[src/rtl/rr_arb_pkg.sv]
// Shared types and sizes for the 16-way round-robin arbiter.
package rr_arb_pkg;

  localparam int NUM_REQ = 16;
  localparam int IDX_W   = 4;

  typedef enum logic {IDLE, GRANT} state_t;

  typedef logic [NUM_REQ-1:0] req_vec_t;
  typedef logic [IDX_W-1:0]   idx_t;

endpackage

[src/rtl/rr_arbiter_16_if.sv]
// Request/grant bundle. The master side is the arbiter, which drives the grants.
// The slave side is the requester/resource side.
interface rr_arbiter_16_if;
  import rr_arb_pkg::*;

  logic     enable;
  req_vec_t req;
  req_vec_t grant;
  idx_t     grant_idx;
  logic     grant_valid;
  logic     timeout;

  modport master (
    input  enable, req,
    output grant, grant_idx, grant_valid, timeout
  );

  modport slave (
    output enable, req,
    input  grant, grant_idx, grant_valid, timeout
  );
endinterface

[src/rtl/pri_enc_16_4.sv]
// Combinational 16-to-4 priority encoder: finds the lowest set bit.
// The valid output is gated by en.
module pri_enc_16_4
  import rr_arb_pkg::*;
(
  input  req_vec_t vec,
  input  logic     en,
  output idx_t     idx,
  output logic     valid
);

  // Scanning downward leaves the lowest set bit as the final assignment.
  always_comb begin
    idx = '0;
    for (int i = NUM_REQ - 1; i >= 0; i--) begin
      if (vec[i]) idx = IDX_W'(i);
    end
    valid = en & (|vec);
  end

endmodule

[src/rtl/rr_arbiter_16.sv]
// Round-robin arbiter for 16 requesters, with hold-while-requesting and a MAX_HOLD cap.
// All outputs are registered.
module rr_arbiter_16
  import rr_arb_pkg::*;
#(
  parameter int MAX_HOLD = 8,
  parameter int HOLD_W   = 8
) (
  input  logic           clk,
  input  logic           rst,
  rr_arbiter_16_if.master bus
);

  state_t            state_reg;
  idx_t              ptr_reg;
  logic [HOLD_W-1:0] hold_cnt_reg;
  req_vec_t          grant_reg;
  idx_t              grant_idx_reg;
  logic              grant_valid_reg;
  logic              timeout_reg;

  req_vec_t rotated;
  idx_t     offset;
  logic     offset_valid;
  idx_t     winner;
  logic     hold_at_max;
  logic     req_granted;

  // Rotate right by ptr so that the requester at ptr lands on bit 0.
  // The 4-bit index sum wraps naturally.
  genvar gi;
  generate
    for (gi = 0; gi < NUM_REQ; gi++) begin : g_rot
      assign rotated[gi] = bus.req[IDX_W'(gi) + ptr_reg];
    end
  endgenerate

  pri_enc_16_4 u_enc (
    .vec   (rotated),
    .en    (bus.enable),
    .idx   (offset),
    .valid (offset_valid)
  );

  assign winner      = offset + ptr_reg;
  assign hold_at_max = (hold_cnt_reg == HOLD_W'(MAX_HOLD - 1));
  assign req_granted = bus.req[grant_idx_reg];

  always_ff @(posedge clk) begin
    if (rst) begin
      state_reg       <= IDLE;
      ptr_reg         <= '0;
      hold_cnt_reg    <= '0;
      grant_reg       <= '0;
      grant_idx_reg   <= '0;
      grant_valid_reg <= 1'b0;
      timeout_reg     <= 1'b0;
    end else begin
      timeout_reg <= 1'b0;
      case (state_reg)
        IDLE: begin
          if (offset_valid) begin
            grant_reg       <= req_vec_t'(1) << winner;
            grant_idx_reg   <= winner;
            grant_valid_reg <= 1'b1;
            hold_cnt_reg    <= '0;
            state_reg       <= GRANT;
          end
        end
        GRANT: begin
          if (!req_granted || hold_at_max) begin
            grant_reg       <= '0;
            grant_idx_reg   <= '0;
            grant_valid_reg <= 1'b0;
            ptr_reg         <= grant_idx_reg + IDX_W'(1);
            // A still-requesting winner can only be released by the hold cap.
            timeout_reg     <= req_granted;
            state_reg       <= IDLE;
          end else begin
            hold_cnt_reg <= hold_cnt_reg + HOLD_W'(1);
          end
        end
        default: state_reg <= IDLE;
      endcase
    end
  end

  assign bus.grant       = grant_reg;
  assign bus.grant_idx   = grant_idx_reg;
  assign bus.grant_valid = grant_valid_reg;
  assign bus.timeout     = timeout_reg;

endmodule

[src/flat_wrapper.sv]
// flat-port wrapper written by rule: the top's interface ports become plain ports
module rr_arbiter_16_flat import rr_arb_pkg::*;
#(
  parameter int MAX_HOLD = 8,
  parameter int HOLD_W   = 8
)
  (clk, rst, bus_enable, bus_req, bus_grant, bus_grant_idx, bus_grant_valid, bus_timeout);
  rr_arbiter_16_if bus_i ();
  input  logic clk;
  input  logic rst;
  input wire logic [$bits(bus_i.enable)-1:0] bus_enable;
  input wire logic [$bits(bus_i.req)-1:0] bus_req;
  output wire logic [$bits(bus_i.grant)-1:0] bus_grant;
  output wire logic [$bits(bus_i.grant_idx)-1:0] bus_grant_idx;
  output wire logic [$bits(bus_i.grant_valid)-1:0] bus_grant_valid;
  output wire logic [$bits(bus_i.timeout)-1:0] bus_timeout;
  assign bus_i.enable = bus_enable;
  assign bus_i.req = bus_req;
  assign bus_grant = bus_i.grant;
  assign bus_grant_idx = bus_i.grant_idx;
  assign bus_grant_valid = bus_i.grant_valid;
  assign bus_timeout = bus_i.timeout;
  rr_arbiter_16 #(.MAX_HOLD(MAX_HOLD), .HOLD_W(HOLD_W)) u_core (.clk(clk), .rst(rst), .bus(bus_i));
endmodule
[config.mk]
export PLATFORM = asap7
export DESIGN_NAME = rr_arbiter_16_flat
export DESIGN_NICKNAME = d
export VERILOG_FILES = /design/src/rtl/rr_arb_pkg.sv /design/src/rtl/rr_arbiter_16_if.sv /design/src/rtl/pri_enc_16_4.sv /design/src/rtl/rr_arbiter_16.sv /design/src/flat_wrapper.sv
export SDC_FILE = /design/constraint.sdc
export NUM_CORES = 1
export LEC_CHECK = 0
export BUFFER_PORTS_ARGS = -buffer_cell BUFx2_ASAP7_75t_R
export CAP_MARGIN = 20
export CELL_PAD_IN_SITES_DETAIL_PLACEMENT = 1
export CELL_PAD_IN_SITES_GLOBAL_PLACEMENT = 1
export CORE_ASPECT_RATIO = 0.75
export CORE_MARGIN = 1.2
export CORE_UTILIZATION = 25
export CORNER = TC
export DETAILED_ROUTE_END_ITERATION = 10
export PLACE_DENSITY_LB_ADDON = 0.1
export SYNTH_ARGS = -nofsm -noshare
export SYNTH_HDL_FRONTEND = slang
export SYNTH_SLANG_ARGS = --single-unit
export TNS_END_PERCENT = 50
[constraint.sdc]
# times in ps, capacitances in fF
create_clock -name clk -period 740 [get_ports clk]
set_input_delay 111 -clock clk [delete_from_list [all_inputs] [get_ports clk]]
set_output_delay 111 -clock clk [all_outputs]
set_load 0.5 [all_outputs]
# Word-level counts from Yosys, hierarchy flattened
# Cells that the tools add are included.
# classes
n_addsub	18
multipliers	0
div	0
order_cmp	17
eq_ne	4
n_shift	1
n_mux	65
bitwise_logic	3
reduce_logical	7
# op_table
cell	count
$lt 4x5->1 const B	17
$mux 4	18
$bmux 1 s4	17
$add 4x4->4 const A	8
$mux 16	2
$pmux 16 s2	1
$mux 1	21
$add 3x4->4 const A	4
$mux 8	2
$pmux 8 s2	1
$reduce_or 16->1	1
$shl 1x4->16 const A	1
$add 2x4->4 const A	2
$add 8x1->8 const B	1
$eq 8x3->1 const B	1
$pmux 4 s2	1
$reduce_and 2->1	3
$add 1x4->4 const A	1
$add 4x1->4 const B	1
$add 4x4->4	1
$ne 2x2->1 const B	2
$pmux 1 s2	2
$reduce_or 3->1	1
$ne 2x1->1 const B	1
4 further kinds	5
# totals
reg_bits	35
latchBits	0
ram_bits	0
rom_bits	0
input_bits	19
out_inout_bits	22
memories	0

# Longest topological paths before layout
# Gate-level depths: netlist of run 1.
# logic_depth
depth_word	23
ltp_mapped	17

# Hierarchy
# Synthesis of run 1 repeated with hierarchy kept, for this count alone.
# unflattened
cells_unflattened	456
hier_area_um2	51.001
# by_module_without_submodules
mod	n_inst	cells_per_inst	area_each_um2
rr_arbiter_16	1	419	47.793
pri_enc_16_4	1	37	3.208

# Least setup slack after synthesis of run 1
# OpenSTA, ideal clock, no wires.
# synth_timing
kind	input-to-reg
start	in bus_req[12]
end	reg u_core.grant_reg[5] (netlist: u_core.bus.grant[5])
setup_time_ps	20.5
arrival_time_ps	557.1
required_ps	719.5
slack_ps	162.4
cell_stages	15
n_path_buf	0
path_cell_list	NAND2x1 -> OA211x2 -> OR3x1 -> OA211x2 -> OR2x2 -> OA211x2 -> OA211x2 -> OA31x2 -> OR2x2 -> FAx1 -> XNOR2x2 -> XNOR2x2 -> OR4x1 -> NAND2x1 -> AND4x2
# synth_between
elab_chain_cells	22
# synth_lines
element	line_no	source
from (decl)	flat_wrapper.sv:12	input wire logic [$bits(bus_i.req)-1:0] bus_req;
$bmux 1 s4	rr_arbiter_16.sv:34	assign rotated[gi] = bus.req[IDX_W'(gi) + ptr_reg];
$mux 1 (implied by the code)	rr_arbiter_16.sv:34	
$mux 4 (16 in a row)	pri_enc_16_4.sv:16	if (vec[i]) idx = IDX_W'(i);
$add 4x4->4	rr_arbiter_16.sv:45	assign winner = offset + ptr_reg;
$shl 1x4->16	rr_arbiter_16.sv:63	grant_reg <= req_vec_t'(1) << winner;
$mux 16	rr_arbiter_16.sv:62	if (offset_valid) begin
$pmux 16 s2	rr_arbiter_16.sv:60	case (state_reg)
to (signal assigned)	rr_arbiter_16.sv:63	
to (decl)	rr_arbiter_16.sv:17	req_vec_t grant_reg;
# Parallel ways exist; a longest one is shown, timed or not. The select of a mux whose other input is x is not followed.
# A chain may end at the register's enable or synchronous reset.

# Final worst setup path of run 1
# layout_timing
start	reg u_core.ptr_reg[0]
end	reg u_core.grant_reg[5] (netlist: u_core.bus.grant[5])
# layout_between
elab_chain_cells	23
# layout_lines
element	line_no	source
from (decl)	rr_arbiter_16.sv:15	idx_t ptr_reg;
from (signal assigned)	rr_arbiter_16.sv:75	ptr_reg <= grant_idx_reg + IDX_W'(1);
$add 4x4->4	rr_arbiter_16.sv:34	
$bmux 1 s4	rr_arbiter_16.sv:34	
$mux 1 (implied by the code)	rr_arbiter_16.sv:34	
$mux 4 (16 in a row)	pri_enc_16_4.sv:16	
$add 4x4->4	rr_arbiter_16.sv:45	
$shl 1x4->16	rr_arbiter_16.sv:63	
$mux 16	rr_arbiter_16.sv:62	
$pmux 16 s2	rr_arbiter_16.sv:60	
# Parallel ways exist; a longest one is shown, timed or not. The select of a mux whose other input is x is not followed.

==> qor.csv, run 1 <==
metric,value,unit
I/O Pins,41,
WS Path Type,reg2reg,
Syn-to-layout area delta,8.60,%
Synth Warn #,1,
H-tree Lvls,2,
"slowest stage cell, crit path",DFFHQNx1,
post_cts resized,0,
clock slew at reported path FFs,24,ps
most frequent cells in the layout,"INVx1 (56), OA211x2 (48), NAND2x1 (43)",
first-pass GRT wire length,2.22,mm
crit end category,flop,
Setup Skew,4.09,ps
RSZ-0062 raised after global routing,false,
worst skew pair latency,58,ps
share of cells above drive strength 1,35.7,%
Final Cycle Share,82.1,%
Placer Congestion,0.563,
Mapped Cells,456,
Cell variety after synth,43,
r2r startpoint,u_core.ptr_reg[0],
r2r endpoint,u_core.bus.grant[5],
Compound-Gate Fraction of Synth Area,30.8,%
CTS tree,built,
CP startpoint,u_core.ptr_reg[0],
vias per cell,7.62,
Reg2Reg Setup Slack,133,ps
Max Slew Vio Count,0,
outcome,finished clean,
P_leak,0.0491,uW
Cell Rows,45,
max reg flops,16,
type of the worst min-delay path,reg2reg,
Nets,506,
post-synthesis xor/xnor area fraction,5.98,%
Critical Path RT,786,ps
Simple-Gate Fraction of Synth Area,33.7,%
CORE AREA,202,um^2
final wirelength,1.46,mm
Critical Path End,u_core.bus.grant[5],
synthesized-area fraction occupied by adder cells,0.389,%
vias in the first global route,3999,
f_max,1650,MHz
Startpoint Class,flop,
fill count,1126,
buffers and inverters on the worst path,1,
Total GRT Usage,6.19,%
mapped cell area,52.4,um^2
ys flop type,DFFHQNx1,
cts bufs inserted,5,
n_diodes,0,
worst vdd ir,0.829,mV
R2R depth,15,
DR iter-0 viols,84,
DRC errors left,0,
Pre-antenna DRT Iters,4,
"most common cell after layout, fill and taps aside",INVx1,
die span in x,19.1,um
Worst-Margin Slew,175,ps
"Arr. time, crit path",653,ps
cts-stage hold buffer count,0,
Avg Inst Size Synth,0.115,um^2
Initial Util,25.9,%
syn_nets,476,
IO buf count,40,
Synth Register Bits,35,
GRT Residual Overflow,0,
Rel. slew slack,45.4,%
sequential element share of the synthesized area,19.5,%
Fin Hold WS,63.7,ps
Top Family by Delay on Critical Path,simple AND/OR/NAND/NOR gates,
routed via count,4399,
Final min period,607,ps
peak fanout along the critical path,20,
postcts setup bufs,0,
largest net degree at the start of global routing,47,
# setup viols final,0,
"Core Util, Final",28.2,%
"slowest stage delay, CP",79,ps
Levels on crit path,15,
Root Buffer,BUFx4,
CTS Buffer Depth,2,
CTS Sinks,35,
setup TNS,0,ps
Maximum Capacitance Violations,0,
power density over the cells,4980,mW/mm^2
Die Span Y,14.9,um
wire length per cell,2.53,um
detailed placement HPWL,1.18,mm
DIE AREA,286,um^2
crit-path most repeated cell,OA211x2,
"Hold Vio Cnt, Final",0,
largest family of logic cells by synthesized area,simple AND/OR/NAND/NOR gates,
worst path cell trace,BUFx3 > OA211x2 > OR3x1 > AND3x1 > OR2x2 > OA211x2 > OA211x2 > OA31x2 > OR2x2 > FAx1 > XNOR2x2 > XNOR2x2 > OR4x1 > NAND2x1 > AND4x2,
Post-synth ARST share,0,%
origin of the worst min-delay path,u_core.bus.grant[10],
Post-DRT Antenna Nets,0,
[how the worst min path moves through the flow]
stage               depth (start not counted)  slack [ps]              endpoint
floorplan                                   2          63  u_core.bus.grant[10]
global placement                            2          63  u_core.bus.grant[10]
detailed placement                          2          64  u_core.bus.grant[10]
CTS                                         2          64  u_core.bus.grant[10]
global route                                2          65   u_core.bus.grant[2]
finish                                      2          64  u_core.bus.grant[10]
[cell type report]
cell class | instances | area [um^2] | share of cell area, %
multi-input combinational | 341 | 37.2 | 65.3
inverter | 58 | 2.58 | 4.53
clock buffer | 7 | 0.831 | 1.46
clock inverter | 1 | 0.0729 | 0.128
tap | 90 | 2.62 | 4.61
timing repair buffer | 45 | 3.41 | 5.99
sequential | 35 | 10.2 | 18.0
[stage by stage]
step | cells | worst slack, ps | area, um^2 | power, uW
global route | 577 | 116 | 56.9 | 297
CTS | 577 | 134 | 56.9 | 286
finish | 577 | 133 | 56.9 | 283
global placement | 569 | 124 | 56.0 | 245
detailed placement | 569 | 122 | 56.0 | 245
floorplan | 456 | 162 | 52.4 | 225
[layer usage]
metal / wire length (um) / up-vias / GRT usage, %
M1: - / 1708 / -
M6: 0 / 0 / 0
M7: 0 / - / 0
M5: 32 / 0 / 1.36
M2: 742 / 2484 / 16.6
M3: 595 / 177 / 10.3
M4: 90 / 30 / 2.03
[cells by family after synthesis]
logic type / after synthesis
xor+xnor: 19
buf+inv: 80
fa+ha+maj: 1
flops: 35
compound gates: 136
simple gates: 185
[worst register-to-register path: stages (launching register included)]
cell,delay [ps]
DFFHQNx1,79
BUFx3,49
OA211x2,63
OR3x1,34
AND3x1,27
OR2x2,28
OA211x2,36
OA211x2,32
OA31x2,31
OR2x2,28
FAx1,23
XNOR2x2,42
XNOR2x2,32
OR4x1,46
NAND2x1,14
AND4x2,34
[Yosys cell counts (7+ instances only)]
library cell  instances  area (um^2)
BUFx2                 8        0.583
AOI21x1              10         1.17
OR3x1                42         3.67
OA21x2               18         1.84
OR2x2                11        0.962
OAI21x1               7        0.816
NOR3x1               12         1.92
AO21x1               14         1.22
NAND2x1              43         3.76
OR4x1                15         1.53
DFFHQNx1             35         10.2
AO32x1               16         1.87
NOR2x1               19         1.66
AND3x1               15         1.31
OA211x2              48         5.60
XNOR2x2              12         1.92
INVx1                56         2.45
AND2x2               16         1.40
[where the power goes]
| group | total, uW | internal (uW) | leakage [uW] | switching, uW |
|---|---|---|---|---|
| Sequential | 69.1 | 63.3 | 0.00776 | 5.77 |
| Combinational | 172 | 76.9 | 0.0402 | 95.5 |
| Clock | 41.7 | 20.9 | 0.00112 | 20.9 |
No activity file was read; power rests on OpenSTA's default activity.
==> run 2: changes to the inputs <==
Clock period 740 ps to 610 ps, I/O delays scaled along.
==> qor.csv, run 2 (synthesis gave the netlist of run 1 again) <==
metric,value,unit
Die Span Y,14.9,um
post-route insts no fill,582,
f_max,1680,MHz
Final Cycle Share,97.3,%
GRT Residual Overflow,0,
"Hold Vio Cnt, Final",0,
Final min period,594,ps
H-tree Lvls,2,
cts bufs inserted,5,
Startpoint Class,flop,
peak fanout along the critical path,36,
WS Path Type,reg2reg,
DR iter-0 viols,123,
die span in x,19.1,um
Top Family by Delay on Critical Path,simple AND/OR/NAND/NOR gates,
placed inst area,56.7,um^2
DP Worst Slack,-0.146,ps
Cell Rows,45,
Initial Util,25.9,%
Cells on Worst Hold Path,2,
"slowest stage delay, CP",72,ps
"most common cell after layout, fill and taps aside",INVx1,
CTS Buffer Depth,2,
max reg flops,16,
Setup Skew,4.29,ps
Fin Hold WS,64.2,ps
crit-path most repeated cell,OA211x2,
buffers and inverters on the worst path,1,
type of the worst min-delay path,reg2reg,
first-pass GRT wire length,2.17,mm
Max Slew Vio Count,0,
"Arr. time, crit path",638,ps
IO buf count,40,
DIE AREA,286,um^2
CORE AREA,202,um^2
Worst-Margin Slew,165,ps
placed insts,575,
"slowest stage cell, crit path",DFFHQNx2,
clock slew at reported path FFs,23,ps
vias per cell,7.49,
power density over the cells,5970,mW/mm^2
Nets,512,
worst skew pair latency,57,ps
postcts setup bufs,0,
CTS Sinks,35,
R2R depth,16,
sink of the worst hold path,u_core.bus.grant[2],
Maximum Capacitance Violations,0,
Critical Path RT,654,ps
n_diodes,0,
CTS tree,built,
Levels on crit path,16,
r2r startpoint,u_core.ptr_reg[1],
worst path cell trace,BUFx6f > NAND2x1 > OA211x2 > OR3x1 > AND3x1 > OR2x2 > OA211x2 > OA211x2 > OA31x2 > OR2x2 > FAx1 > XNOR2x2 > XNOR2x2 > OR4x1 > NAND2x1 > AND4x2,
Rel. slew slack,48.5,%
final wirelength,1.44,mm
outcome,finished clean,
wire length per cell,2.47,um
Root Buffer,BUFx4,
Post-DRT Antenna Nets,0,
crit end category,flop,
P_leak,0.0508,uW
origin of the worst min-delay path,u_core.bus.grant[2],
RSZ-0062 raised after global routing,false,
Syn-to-layout area delta,9.90,%
DRC errors left,0,
post_cts resized,0,
Total Power,344,uW
cts-stage hold buffer count,0,
routed via count,4361,
vias in the first global route,4057,
r2r endpoint,u_core.bus.grant[5],
I/O Pins,41,
largest net degree at the start of global routing,37,
Placer Congestion,0.568,
Pre-antenna DRT Iters,4,
# setup viols final,0,
PnR worst setup slack,16.2,ps
detailed placement HPWL,1.19,mm
worst vdd ir,1.15,mV
Finished Cell Area,57.6,um^2
share of cells above drive strength 1,36.6,%
most frequent cells in the layout,"INVx1 (56), OA211x2 (48), NAND2x1 (43)",
Total GRT Usage,6.03,%
Reg2Reg Setup Slack,16,ps
## run 2: stage by stage
stage | TNS [ps] | util [%]
2_1_floorplan | 0 | -
3_3_place_gp | 0 | 28.1
3_5_place_dp | -0.146 | 28.1
4_1_cts | 0 | 28.5
5_1_grt | 0 | 28.5
6_report | 0 | 28.5
## run 2: how the worst max path moves through the flow
stage	endpoint	from	slack, ps
2_1_floorplan	u_core.bus.grant[5]	u_core.ptr_reg[1]	37
3_3_place_gp	u_core.bus.grant[5]	u_core.ptr_reg[0]	7
3_5_place_dp	u_core.bus.grant[5]	u_core.ptr_reg[0]	-0.1
4_1_cts	u_core.bus.grant[5]	u_core.ptr_reg[0]	0.8
5_1_grt	u_core.bus.grant[5]	u_core.ptr_reg[0]	2
6_report	u_core.bus.grant[5]	u_core.ptr_reg[1]	16
## run 2: power by group
part | internal [uW] | switching (uW) | total (uW)
clock network | 24.7 | 23.7 | 48.4
registers | 76.9 | 7.47 | 84.4
logic | 95.1 | 116 | 211
## run 2: metal layers
| metal | routed length (um) | part of all wire [%] | track usage, % | up-vias |
|---|---|---|---|---|
| M3 | 597 | 42 | 10.2 | 172 |
| M7 | 0 | 0 | 0 | - |
| M5 | 30 | 2.1 | 1.28 | 0 |
| M6 | 0 | 0 | 0 | 0 |
| M2 | 731 | 51 | 16.5 | 2442 |
| M4 | 78 | 5.4 | 1.47 | 30 |
| M1 | - | - | - | 1717 |
## run 2: tightest hold or removal path: cells and delay by family, from the launching register on
family	cells	cell delay, ps
buffers and inverters	1	10
AOI/OAI and AO/OA	1	20
DFF	1	51
## run 2: layout make-up
cell class	instances	area [um^2]
timing repair buffer	51	4.14
sequential	35	10.2
clock buffer	7	0.831
multi-input combinational	341	37.2
tap	90	2.62
fill	1152	144
inverter	58	2.60
==> run 3: changes to the inputs <==
Settings changed: REMOVE_ABC_BUFFERS from default to 1.
==> qor.csv, run 3 (synthesis gave the netlist of run 1 again) <==
metric,value,unit
final wirelength,1.47,mm
DIE AREA,286,um^2
clock slew at reported path FFs,25,ps
largest net degree at the start of global routing,32,
PnR worst setup slack,15.6,ps
most frequent cells in the layout,"INVx1 (56), OA211x2 (48), NAND2x1 (43)",
type of the worst min-delay path,reg2reg,
WL M4,73,um
cts bufs inserted,5,
setup TNS,0,ps
Placer Congestion,0.566,
CORE AREA,202,um^2
Max Slew Vio Count,0,
Rel. slew slack,48.2,%
f_max,1680,MHz
n_diodes,0,
# setup viols final,0,
post_cts resized,0,
Die Span Y,14.9,um
IO buf count,40,
Total GRT Usage,6.15,%
first-pass GRT wire length,2.22,mm
worst vdd ir,1.31,mV
wire length per cell,2.51,um
Post-DRT Antenna Nets,0,
Initial Util,25.9,%
GRT Residual Overflow,0,
"Hold Vio Cnt, Final",0,
detailed placement HPWL,1.19,mm
fill count,1140,
Total Power,358,uW
peak fanout along the critical path,31,
CTS tree,built,
Final Cycle Share,97.4,%
Cell Rows,45,
CTS Buffer Depth,2,
cts-stage hold buffer count,0,
Nets,515,
vias per cell,7.68,
max reg flops,16,
vias in the first global route,4040,
DR iter-0 viols,114,
Maximum Capacitance Violations,0,
outcome,finished clean,
Startpoint Class,flop,
placed inst area,56.9,um^2
share of cells above drive strength 1,36.9,%
P_leak,0.0510,uW
Setup Skew,3.69,ps
die span in x,19.1,um
Pre-antenna DRT Iters,3,
DRC errors left,0,
M3 wire length,612,um
postcts setup bufs,0,
I/O Pins,41,
routed via count,4500,
Critical Path RT,655,ps
Syn-to-layout area delta,10.6,%
CTS Sinks,35,
H-tree Lvls,2,
power density over the cells,6180,mW/mm^2
Finished Cell Area,58.0,um^2
"Arr. time, crit path",639,ps
WS Path Type,reg2reg,
RSZ-0062 raised after global routing,false,
Final min period,594,ps
crit end category,flop,
Worst-Margin Slew,166,ps
Root Buffer,BUFx4,
DP Worst Slack,12.7,ps
"most common cell after layout, fill and taps aside",INVx1,
worst skew pair latency,57,ps
M2 wire length,751,um
run 3: cell types whose count changed in the layout (fill, tap and decap cells not counted):
cell | previous run | this run
INVx2 | 0 | 1
DFFHQNx2 | 2 | 1
BUFx4f | 2 | 0
INVx3 | 2 | 3
BUFx24 | 0 | 1
BUFx6f | 4 | 2
BUFx3 | 6 | 12
DFFHQNx1 | 33 | 34
BUFx10 | 1 | 0
run 3: layout make-up:
class                      instances  area (um^2)  share of cell area, %
sequential                        35         10.2                   17.6
clock buffer                       6        0.948                   1.64
tap                               90         2.62                   4.53
clock inverter                     2        0.146                  0.252
timing repair buffer              54         4.26                   7.35
inverter                          58         2.58                   4.45
multi-input combinational        341         37.2                   64.2
run 3: report_power, final:
part | internal [uW] | total (uW) | switching [uW]
sequential | 76.8 | 83.8 | 7.02
combinational | 97.4 | 216 | 118
clock | 32.4 | 58.7 | 26.3
total | 207 | 358 | 152
run 3: layer usage:
metal	vias to the layer above	track usage [%]	part of all wire (%)
M1	1723	-	-
M2	2561	17.3	51
M3	184	10.2	42
M4	32	1.28	5.0
M5	0	1.25	2.4
M6	0	0	0
M7	-	0	0
run 3: metrics by stage:
| step | hold slack, ps | util [%] | cells |
|---|---|---|---|
| floorplan | 62.9 | - | 434 |
| global placement | 63.8 | 28.1 | 578 |
| detailed placement | 64.0 | 28.1 | 578 |
| CTS | 63.9 | 28.7 | 586 |
| global route | 65.6 | 28.7 | 586 |
| finish | 63.7 | 28.7 | 586 |
run 3: worst max-delay path, cell delays in order (launching register included):
cell,delay [ps]
DFFHQNx2,73
BUFx6f,35
AO21x2,38
XNOR2x1,33
OA211x2,50
OR2x2,26
OA211x2,37
OA211x2,33
OA31x2,31
OR2x2,28
FAx1,23
XNOR2x2,41
XNOR2x2,32
OR4x1,47
NAND2x1,15
AND4x2,34
run 3: worst paths after layout:
path	start	end	slack, ps	cells past startpoint
setup reg to reg	u_core.ptr_reg[1]	u_core.bus.grant[5]	16	15
hold reg to reg	u_core.bus.grant[10]	u_core.bus.grant[10]	64	2
hold / removal	u_core.bus.grant[10]	u_core.bus.grant[10]	64	2
setup / recovery	u_core.ptr_reg[1]	u_core.bus.grant[5]	16	15
